File: src/rtl/cp0_unit.sv
// Coprocessor-0 status/cause/EPC registers and exception/interrupt request for the M stage.
// Latency: req is combinational from M inputs and current SR; register updates are visible one cycle after the edge.
// Backpressure: none. req flushes the pipeline. While EXL=1 further requests are masked until eret clears EXL.
module cp0_unit #(
    parameter logic [31:0] HANDLER_PC = 32'h0000_4180
) (
    input  logic        clk,
    input  logic        reset,
    input  logic        en,
    input  logic [4:0]  cp0_addr,
    input  logic [31:0] cp0_wdata,
    input  logic [31:0] pc_m,
    input  logic        bd_m,
    input  logic [4:0]  exccode_in,
    input  logic        exl_clr,
    input  logic [5:0]  hwint,
    output logic        req,
    output logic [31:0] cp0_rdata,
    output logic [31:0] epc_out,
    output logic [31:0] handler_pc
);

    localparam logic [4:0] ADDR_SR    = 5'd12;
    localparam logic [4:0] ADDR_CAUSE = 5'd13;
    localparam logic [4:0] ADDR_EPC   = 5'd14;

    // SR fields
    logic [5:0]  sr_im;
    logic        sr_exl;
    logic        sr_ie;
    // Cause fields
    logic        cause_bd;
    logic [5:0]  cause_ip;
    logic [4:0]  cause_exccode;
    // EPC
    logic [31:0] epc;

    logic        int_req;
    logic        exc_req;
    logic [31:0] sr_word;
    logic [31:0] cause_word;

    // Request generation: EXL masks both interrupts and exceptions so handlers cannot nest.
    always_comb begin
        int_req = (|(hwint & sr_im)) & sr_ie & ~sr_exl;
        exc_req = (exccode_in != 5'd0) & ~sr_exl;
        req     = int_req | exc_req;
    end

    // Register state: reset > taken request > eret > mtc0. IP tracks the lines every cycle.
    always_ff @(posedge clk) begin
        if (reset) begin
            sr_im         <= 6'd0;
            sr_exl        <= 1'b0;
            sr_ie         <= 1'b0;
            cause_bd      <= 1'b0;
            cause_ip      <= 6'd0;
            cause_exccode <= 5'd0;
            epc           <= 32'd0;
        end else begin
            cause_ip <= hwint;
            if (req) begin
                // The faulting or interrupted instruction does not commit, so its mtc0 is dropped.
                sr_exl        <= 1'b1;
                cause_bd      <= bd_m;
                epc           <= bd_m ? (pc_m - 32'd4) : pc_m;
                cause_exccode <= int_req ? 5'd0 : exccode_in;
            end else begin
                if (en) begin
                    if (cp0_addr == ADDR_SR) begin
                        sr_im  <= cp0_wdata[15:10];
                        sr_exl <= cp0_wdata[1];
                        sr_ie  <= cp0_wdata[0];
                    end else if (cp0_addr == ADDR_EPC) begin
                        epc <= cp0_wdata;
                    end
                end
                // eret wins over a same-cycle SR write to EXL.
                if (exl_clr) begin
                    sr_exl <= 1'b0;
                end
            end
        end
    end

    // Read mux over current register values; unimplemented addresses read as zero.
    always_comb begin
        sr_word    = {16'd0, sr_im, 8'd0, sr_exl, sr_ie};
        cause_word = {cause_bd, 15'd0, cause_ip, 3'd0, cause_exccode, 2'd0};
        case (cp0_addr)
            ADDR_SR:    cp0_rdata = sr_word;
            ADDR_CAUSE: cp0_rdata = cause_word;
            ADDR_EPC:   cp0_rdata = epc;
            default:    cp0_rdata = 32'd0;
        endcase
    end

    assign epc_out    = epc;
    assign handler_pc = HANDLER_PC;

endmodule

File: config.mk
export PLATFORM = asap7
export DESIGN_NAME = cp0_unit
export DESIGN_NICKNAME = d
export VERILOG_FILES = /design/src/rtl/cp0_unit.sv
export SDC_FILE = /design/constraint.sdc
export NUM_CORES = 1
export LEC_CHECK = 0
export ABC_CLOCK_PERIOD_IN_PS = 200
export BUFFER_PORTS_ARGS = -buffer_cell BUFx2_ASAP7_75t_R
export CAP_MARGIN = 10
export CORE_UTILIZATION = 45
export CORNER = BC
export CTS_CLUSTER_DIAMETER = 10
export DETAILED_ROUTE_END_ITERATION = 16
export PLACE_DENSITY = 0.83
export SYNTH_ARGS = -nofsm -noshare
export SYNTH_HDL_FRONTEND = slang
export SYNTH_SLANG_ARGS = --single-unit
File: constraint.sdc
# times in ps, capacitances in fF
create_clock -name clk -period 200 [get_ports clk]
set_input_delay 30 -clock clk [delete_from_list [all_inputs] [get_ports clk]]
set_output_delay 30 -clock clk [all_outputs]
set_load 2 [all_outputs]
==> key figures, run 1 <==
Timing
  – Hold Slack: 5.80 ps
  – Worst slew pin tran: 92.9 ps
  – Peak Freq: 5.04 GHz
  – Setup_tns: 0 ps
  – Tmin final: 198 ps
  – Slew Limit Fails: 0
  – Final hold viol count: 0
  – Max transition margin: 0.710
  – Tcrit/Tclk final: 0.992
  – Final number of setup-violating endpoints: 0
  – RSZ-0062 raised after global routing: true
  – Max Clock Skew: 2.66 ps

Yosys
  – Cell taking the most area after synthesis: DFFHQNx1
  – Synth cell types: 32
  – Synth top area cells: DFFHQNx1 (29%), NAND2x1 (9.8%), AOI211x1 (9.3%)
  – Mapped Area: 52.6 um2
  – Synth Instances: 432
  – Post-Syn Area per Cell: 0.122 um2
  – Synth top cells by count: NAND2x1 (59), BUFx2 (53), DFFHQNx1 (52)
  – Area fraction of the dominant cell type after synthesis: 0.288
  – Most common cell in the netlist: NAND2x1
  – Ys async rst share: 0
  – Top FF cell, synth: DFFHQNx1
  – Seq/Total Area, Yosys: 0.288
  – Yosys reg bits: 52
  – YS warnings: 1

CTS
  – Cts bufs inserted: 5
  – Longest Clk Path Bufs: 2
  – Clk sinks: 52
  – Clock root buffer: BUFx4
  – Worst-path clk slew: 21 ps
  – Worst skew pair latency: 43 ps
  – CTS tree: done
  – H-tree depth: 2

Min path
  – Hold Crit Start: exccode_in[2]
  – Worst min path class: input port to register
  – Hold path endpoint: cause_exccode[2]
  – Hold depth: 2

Floorplanning
  – Starting Density: 0.465
  – Total die area: 164 um2
  – Die H: 12.8 um
  – Placeable Area: 113 um2
  – I/O pin total: 182
  – Die X: 12.8 um
  – Std-Cell Rows: 39

Global route
  – Largest net degree at the start of global routing: 29
  – First-pass GRT wire length: 2100 um
  – Total GRT Usage: 0.0975
  – Vias in the first global route: 4503
  – Overflow left after global routing: 0

Power and ir drop
  – Switching power total: 0.000293 W
  – Seq pwr share: 0.469
  – Peak supply drop: 6.91 mV
  – Pwr Density: 13800 nW/um2
  – Switching portion of total power: 0.307
  – Clock network fraction of total power: 0.217
  – Leak Pwr: 43.7 nW
  – Combinational power share: 0.314
  – Int Pwr: 0.000662 W

Cells and area
  – Utilization after layout: 0.611
  – Area delta synth->final: 31.4%
  – Ant diodes: 0
  – Finished Layout Cells: 696
  – Nets: 703
  – Fraction of layout instances using a drive strength above 1: 0.529

Critical path
  – R2R cell count: 8
  – Required time worst endpoint: 170 ps
  – Worst r2r src: sr_im[5]
  – Critical Path AT: 168 ps
  – Critical setup path kind: register to output pin
  – Setup crit start kind: register
  – Critical Path Fanout Max: 2
  – Setup slack, reg-to-reg: 3 ps
  – RR Endpoint: epc_out[22]
  – Critical path capture point type: output pin

Place
  – Post-detail-place hpwl: 1120 um
  – DP Cell Count: 680
  – IO Port Bufs: 149
  – Final GP Congestion: 0.575

Route
  – Vias per cell: 6.63
  – DR WL/cell: 1.96 um
  – Pre-Repair DR Iteration Count: 3
  – Post-route ant nets: 0
  – Drt initial violations: 70
  – Post-detailed-route DRC marker count: 0
  – Detailed-route via count: 4614
  – Routed WL: 1370 um

Outcome
  – Status: finished, final reports clean

Flow run
  – Maxcap violations: 0
[worst max path at each step]
| stage | endpoint | startpoint | cells past startpoint |
|---|---|---|---|
| 2_1_floorplan | epc_out[28] | pc_m[5] | 7 |
| 3_3_place_gp | epc_out[22] | pc_m[6] | 7 |
| 3_5_place_dp | epc_out[28] | pc_m[6] | 7 |
| 4_1_cts | req | sr_im[2] | 6 |
| 5_1_grt | req | sr_im[1] | 6 |
| 6_report | req | sr_im[5] | 6 |
[sequential cells by signal, indices dropped and copies added, names as in the netlist]
register	count
sr_exl	1
cause_ip	6
epc_out	32
cause_bd	1
sr_im	6
sr_ie	1
cause_exccode	5
[through the flow]
stage,area (um2),setup slack [ps],total power [W]
global placement,67.5,-24.7,0.000751
detailed placement,67.5,-26.8,0.000755
floorplan,54.1,-14.4,0.000653
finish,69.1,1.54,0.000955
global route,69.1,-3.85,0.000983
CTS,69.1,1.41,0.000956
[placed cells by master, fill, tap and decap left out, types with 15 or more instances in the layout]
cell type | netlist | routed
AOI211x1 | 28 | 28
BUFx3 | 1 | 42
DFFHQNx1 | 52 | 52
INVx1 | 49 | 48
TIELOx1 | 1 | 29
OR3x1 | 17 | 17
NAND2x1 | 59 | 59
XOR2x2 | 18 | 18
AND2x2 | 28 | 28
BUFx2 | 53 | 155
OR4x1 | 15 | 15
OA211x2 | 42 | 42
[logic make-up after synthesis]
group           share of synthesized area
xor+xnor                           0.0762
other cells                       0.00166
buf+inv                             0.120
compound gates                      0.260
flops                               0.288
simple gates                        0.254
[routing by layer]
| layer | vias up | GRT usage | routed length, um |
|---|---|---|---|
| M4 | 115 | 0.0437 | 164 |
| M7 | - | 0 | 0 |
| M6 | 0 | 0 | 0 |
| M1 | 1798 | - | - |
| M2 | 2388 | 0.203 | 482 |
| M5 | 4 | 0.0394 | 93 |
| M3 | 309 | 0.191 | 624 |
[critical path, cell delays in order (launching register included)]
cell	delay, ps
DFFHQNx1	41
INVx1	9
AO22x2	17
OA31x2	26
NOR2x2	11
INVx3	8
BUFx6f	13
[layout make-up]
cell class | instances | area (um2)
Clock buffer | 7 | 0.744
Multi-Input combinational cell | 273 | 31.3
Timing Repair Buffer | 204 | 16.0
Sequential cell | 52 | 15.2
Fill cell | 637 | 44.0
Tap cell | 78 | 2.27
Inverter | 50 | 2.23
Tie cell | 32 | 1.40
[power groups by stage]
stage               clock (W)  combinational (W)  sequential [W]
global route         0.000220           0.000313        0.000450
CTS                  0.000209           0.000299        0.000448
global placement            0           0.000289        0.000462
finish               0.000207           0.000300        0.000448
floorplan                   0           0.000193        0.000460
detailed placement          0           0.000292        0.000463
[what timing repair did]
item,CTS,global route
setup buffers,2,0
hold buffers,7,0
resized for setup,6,1
endpoints found under the setup margin,1,2
hold endpoints to repair,7,0
pin swaps,1,2
Power figures use the tool's default switching activity.
==> run 2: changes to the inputs <==
==> constraint.sdc (replaced) <==
# times in ps, capacitances in fF
create_clock -name clk -period 200 [get_ports clk]
set_input_delay 10 -clock clk [delete_from_list [all_inputs] [get_ports clk]]
set_output_delay 10 -clock clk [all_outputs]
set_load 2 [all_outputs]
==> run 2 against run 1 <==
Non-clock buffer count increased by 75. Wire length is 9.2% higher. The flow now finishes with violations (setup timing). Largest cell class unchanged. Final area rose by 8.0%.
==> key figures, run 2 (same netlist as run 1, synthesis figures left out) <==
Power and ir drop
  – Leak Pwr: 47.1 nW
  – Total power: 0.000980 W
  – Peak supply drop: 9.32 mV
  – Pwr Density: 13100 nW/um2

Critical path
  – Critical setup path kind: register to register
  – Critical path capture point type: register
  – Setup crit start kind: register
  – RR Endpoint: epc_out[23]
  – Critical Path Fanout Max: 33
  – Setup slack, reg-to-reg: -0.1 ps
  – Critical Path AT: 238 ps
  – Required time worst endpoint: 238 ps
  – Worst r2r src: sr_ie
  – R2R cell count: 8

Floorplanning
  – I/O pin total: 182
  – Std-Cell Rows: 39
  – Starting Density: 0.465
  – Placeable Area: 113 um2
  – Die X: 12.8 um
  – Total die area: 164 um2
  – Die H: 12.8 um

CTS
  – Worst-path clk slew: 22 ps
  – Clock root buffer: BUFx4
  – H-tree depth: 2
  – Worst skew pair latency: 44 ps
  – Longest Clk Path Bufs: 2
  – CTS tree: done
  – Cts bufs inserted: 5
  – Clk sinks: 52

Min path
  – Hold path endpoint: epc_out[31]
  – Worst min path class: input port to register
  – Hold Crit Start: pc_m[31]
  – Hold depth: 4

Timing
  – Peak Freq: 5.00 GHz
  – Worst slew pin tran: 98.2 ps
  – RSZ-0062 raised after global routing: true
  – Post-route setup slack: -0.148 ps
  – Tcrit/Tclk final: 1.00
  – Final number of setup-violating endpoints: 1
  – Max Clock Skew: 2.64 ps
  – Max transition margin: 0.693
  – Slew Limit Fails: 0
  – Tmin final: 200 ps
  – Final hold viol count: 0

Route
  – Detailed-route via count: 5078
  – Post-detailed-route DRC marker count: 0
  – Vias per cell: 6.59
  – Routed WL: 1490 um
  – DR WL/cell: 1.94 um
  – Post-route ant nets: 0
  – Pre-Repair DR Iteration Count: 4
  – Drt initial violations: 75

Place
  – Placement-stage cell area: 66.7 um2
  – Post-place setup slack: -8.07 ps
  – IO Port Bufs: 149
  – Post-detail-place hpwl: 1110 um
  – Final GP Congestion: 0.564
  – DP Cell Count: 669

Cells and area
  – Max reg flops: 32
  – Area delta synth->final: 42.0%
  – Design area: 74.7 um2
  – Finished Layout Cells: 770
  – Commonest cells after routing, fill and taps aside: BUFx2 (235), NAND2x1 (59), DFFHQNx1 (52)
  – Utilization after layout: 0.660
  – Ant diodes: 0
  – Nets: 778
  – Fraction of layout instances using a drive strength above 1: 0.581
  – Most common cell after layout, fill and taps aside: BUFx2

Global route
  – Largest net degree at the start of global routing: 34
  – Vias in the first global route: 4933
  – Total GRT Usage: 0.108
  – Overflow left after global routing: 0
  – First-pass GRT wire length: 2300 um

Outcome
  – Failing checks: setup timing
  – Status: complete, but fails checks

Flow run
  – Maxcap violations: 0
-- run 2: changes by cell type in the layout (fill, tap and decap cells not counted) --
cell,previous run,this run
BUFx4,5,6
BUFx4f,2,0
AO22x1,1,0
BUFx2,155,235
BUFx6f,7,9
BUFx12f,0,1
AO22x2,2,3
INVx3,1,2
BUFx3,42,33
-- run 2: final cells by class --
type	count	area, um2
clock buffer	5	0.510
clock inverter	1	0.0729
fill	560	38.5
inverter	50	2.23
multi-input combinational	273	31.3
sequential	52	15.2
tap	78	2.27
tie	32	1.40
timing repair buffer	279	21.7
-- run 2: through the flow --
step / hold WS [ps] / TNS [ps]
2_1_floorplan: 12.2 / 0
3_3_place_gp: 24.9 / -18.8
3_5_place_dp: 25.5 / -32.0
4_1_cts: 0.519 / 0
5_1_grt: 0.584 / -9.66
6_report: 1.33 / -0.148
-- run 2: what timing repair did --
action | CTS | global route
pin swaps | 1 | 1
hold buffers | 87 | 0
endpoints found under the setup margin | 1 | 6
gates resized for setup | 5 | 5
cloned | 1 | 0
setup buffers | 3 | 5
endpoints found under the hold margin | 51 | 0
-- run 2: routing by layer --
metal	share of wire	vias up	track usage	wire (um)
M3	0.48	419	0.221	713
M5	0.071	0	0.0456	106
M1	-	1947	-	-
M7	0	-	0	0
M4	0.11	129	0.0403	166
M6	0	0	0	0
M2	0.34	2583	0.220	504
-- run 2: critical path, stage by stage, from the launching register on --
cell and delay (ps):
DFFHQNx1 41, INVx1 11, AND2x2 15, OA31x2 25
NOR2x2 12, BUFx6f 22, OA211x2 36, AOI211x1 10
BUFx2 16
-- run 2: how the worst max path moves through the flow --
stage | from | end | slack [ps] | cells past startpoint
after floorplan | sr_im[3] | epc_out[19] | 1 | 7
after global placement | pc_m[6] | epc_out[22] | -6 | 7
after detailed placement | pc_m[6] | epc_out[30] | -8 | 7
after CTS | sr_im[2] | req | 0.5 | 7
after global routing | sr_im[1] | epc_out[23] | -2 | 8
final | sr_ie | epc_out[23] | -0.1 | 8
-- run 2: where the power goes --
part / total, W / leakage [nW] / switching (W) / internal (W)
Combinational: 0.000343 / 38.3 / 0.000161 / 0.000182
Clock: 0.000188 / 0.429 / 0.000125 / 0.0000636
Sequential: 0.000448 / 8.33 / 0.0000218 / 0.000427
Total: 0.000980 / 47.1 / 0.000308 / 0.000672
==> run 3: changes to the inputs <==
--- a/config.mk
+++ b/config.mk
@@ -16,3 +16,4 @@
 export SYNTH_ARGS = -nofsm -noshare
 export SYNTH_HDL_FRONTEND = slang
 export SYNTH_SLANG_ARGS = --single-unit
+export TNS_END_PERCENT = 5
==> run 3 against run 2 <==
Sequential power about the same. Sequential cell count unchanged. Critical endpoint unchanged. The run now ends clean. Cell count unchanged. Utilization unchanged. Total power about the same. Global-route usage unchanged. Final area unchanged. First-iteration DRC count down 4.0%. Maximum frequency up 0.22%.
==> key figures, run 3 (same netlist as run 1, synthesis figures left out) <==
Cells and area
  – Design area: 74.7 um2
  – Utilization after layout: 0.660
  – Layout fillers: 560
  – Ant diodes: 0
  – Most common cell after layout, fill and taps aside: BUFx2
  – Commonest cells after routing, fill and taps aside: BUFx2 (235), NAND2x1 (59), DFFHQNx1 (52)
  – Max reg flops: 32
  – Fraction of layout instances using a drive strength above 1: 0.581
  – Nets: 778
  – Finished Layout Cells: 770
  – Area delta synth->final: 42.0%

Route
  – Post-detailed-route DRC marker count: 0
  – Detailed-route via count: 5086
  – DR WL/cell: 1.93 um
  – Drt initial violations: 72
  – Routed WL: 1490 um
  – Pre-Repair DR Iteration Count: 4
  – Vias per cell: 6.61
  – Post-route ant nets: 0

Flow run
  – Maxcap violations: 0

Place
  – Final GP Congestion: 0.564
  – DP Cell Count: 669
  – Placement-stage cell area: 66.7 um2
  – Post-place setup slack: -8.07 ps
  – Post-detail-place hpwl: 1110 um
  – IO Port Bufs: 149

Outcome
  – Status: finished, final reports clean

Timing
  – Tmin final: 200 ps
  – Peak Freq: 5.01 GHz
  – Final number of setup-violating endpoints: 0
  – Hold Slack: 1.48 ps
  – Worst slew pin tran: 98.7 ps
  – RSZ-0062 raised after global routing: true
  – Final hold viol count: 0
  – Max Clock Skew: 3.01 ps
  – Tcrit/Tclk final: 0.999
  – Slew Limit Fails: 0
  – Post-route setup slack: 0.286 ps
  – Max transition margin: 0.692

Critical path
  – Critical Path AT: 238 ps
  – Crit-path max cell delay: 41 ps
  – Critical setup path kind: register to register
  – CP max stage cell: DFFHQNx1
  – Crit-path leading delay family: compound AO/OA/AOI/OAI gates
  – Crit path cell chain: INVx1 > AND2x2 > OA31x2 > NOR2x2 > BUFx6f > OA211x2 > AOI211x1 > BUFx2
  – Critical path capture point type: register
  – Buf+Inv Stages, Crit Path: 3
  – Setup crit start kind: register
  – Required time worst endpoint: 238 ps
  – Critical Path Fanout Max: 33

Global route
  – First-pass GRT wire length: 2300 um
  – Overflow left after global routing: 0
  – Vias in the first global route: 4933
  – Largest net degree at the start of global routing: 34
  – Total GRT Usage: 0.108

Power and ir drop
  – Peak supply drop: 9.32 mV
  – Pwr Density: 13100 nW/um2
  – Leak Pwr: 47.1 nW

Floorplanning
  – Total die area: 164 um2
  – Placeable Area: 113 um2
  – Die X: 12.8 um
  – Die H: 12.8 um
  – I/O pin total: 182
  – Std-Cell Rows: 39
  – Starting Density: 0.465

CTS
  – H-tree depth: 2
  – Cts bufs inserted: 5
  – CTS tree: done
  – Worst skew pair latency: 44 ps
  – Clock root buffer: BUFx4
  – Longest Clk Path Bufs: 2
  – Worst-path clk slew: 22 ps
  – Clk sinks: 52

Min path
  – Worst min path class: input port to register
[run 3: cell type report]
| type | count | area, um2 | share of cell area |
|---|---|---|---|
| timing repair buffer | 279 | 21.7 | 0.291 |
| inverter | 50 | 2.23 | 0.0299 |
| tie | 32 | 1.40 | 0.0187 |
| tap | 78 | 2.27 | 0.0305 |
| multi-input combinational | 273 | 31.3 | 0.419 |
| sequential | 52 | 15.2 | 0.203 |
| clock buffer | 5 | 0.510 | 0.00683 |
| clock inverter | 1 | 0.0729 | 0.000976 |
[run 3: layer usage]
layer  vias to the layer above  track usage  wire length, um
M2                        2589        0.220              492
M6                           0            0                0
M3                         423        0.221              712
M4                         127       0.0403              176
M7                           -            0                0
M5                           0       0.0456              106
M1                        1947            -                -
[run 3: final timing paths]
| kind | startpoint | end | slack, ps | cells past startpoint |
|---|---|---|---|---|
| max | sr_ie | epc_out[23] | 0.3 | 8 |
| min | pc_m[31] | epc_out[31] | 1 | 4 |
| max reg2reg | sr_ie | epc_out[23] | 0.3 | 8 |
| min reg2reg | epc_out[12] | epc_out[12] | 54 | 2 |
[run 3: through the flow]
| step | total power, W | setup TNS (ps) |
|---|---|---|
| detailed placement | 0.000751 | -32.0 |
| floorplan | 0.000653 | 0 |
| finish | 0.000980 | 0 |
| global route | 0.00101 | -9.66 |
| global placement | 0.000748 | -18.8 |
| CTS | 0.000972 | 0 |
[run 3: worst reg2reg max path, stage by stage (launching register included)]
cell and delay (ps):
DFFHQNx1 41, INVx1 11, AND2x2 15, OA31x2 25, NOR2x2 12, BUFx6f 22
OA211x2 42, AOI211x1 11, BUFx2 16
[run 3: where the power goes]
| group | leakage [nW] | internal [W] | switching, W |
|---|---|---|---|
| sequential | 8.33 | 0.000427 | 0.0000217 |
| clock | 0.429 | 0.0000636 | 0.000125 |
| combinational | 38.3 | 0.000182 | 0.000161 |
[run 3: timing repair]
item | 4_1_cts | 5_1_grt
hold buffers | 87 | 0
gates cloned | 1 | 0
hold endpoints to repair | 51 | 0
pin swaps | 1 | 1
gates resized for setup | 5 | 5
endpoints found under the setup margin | 1 | 6
setup buffers | 3 | 5
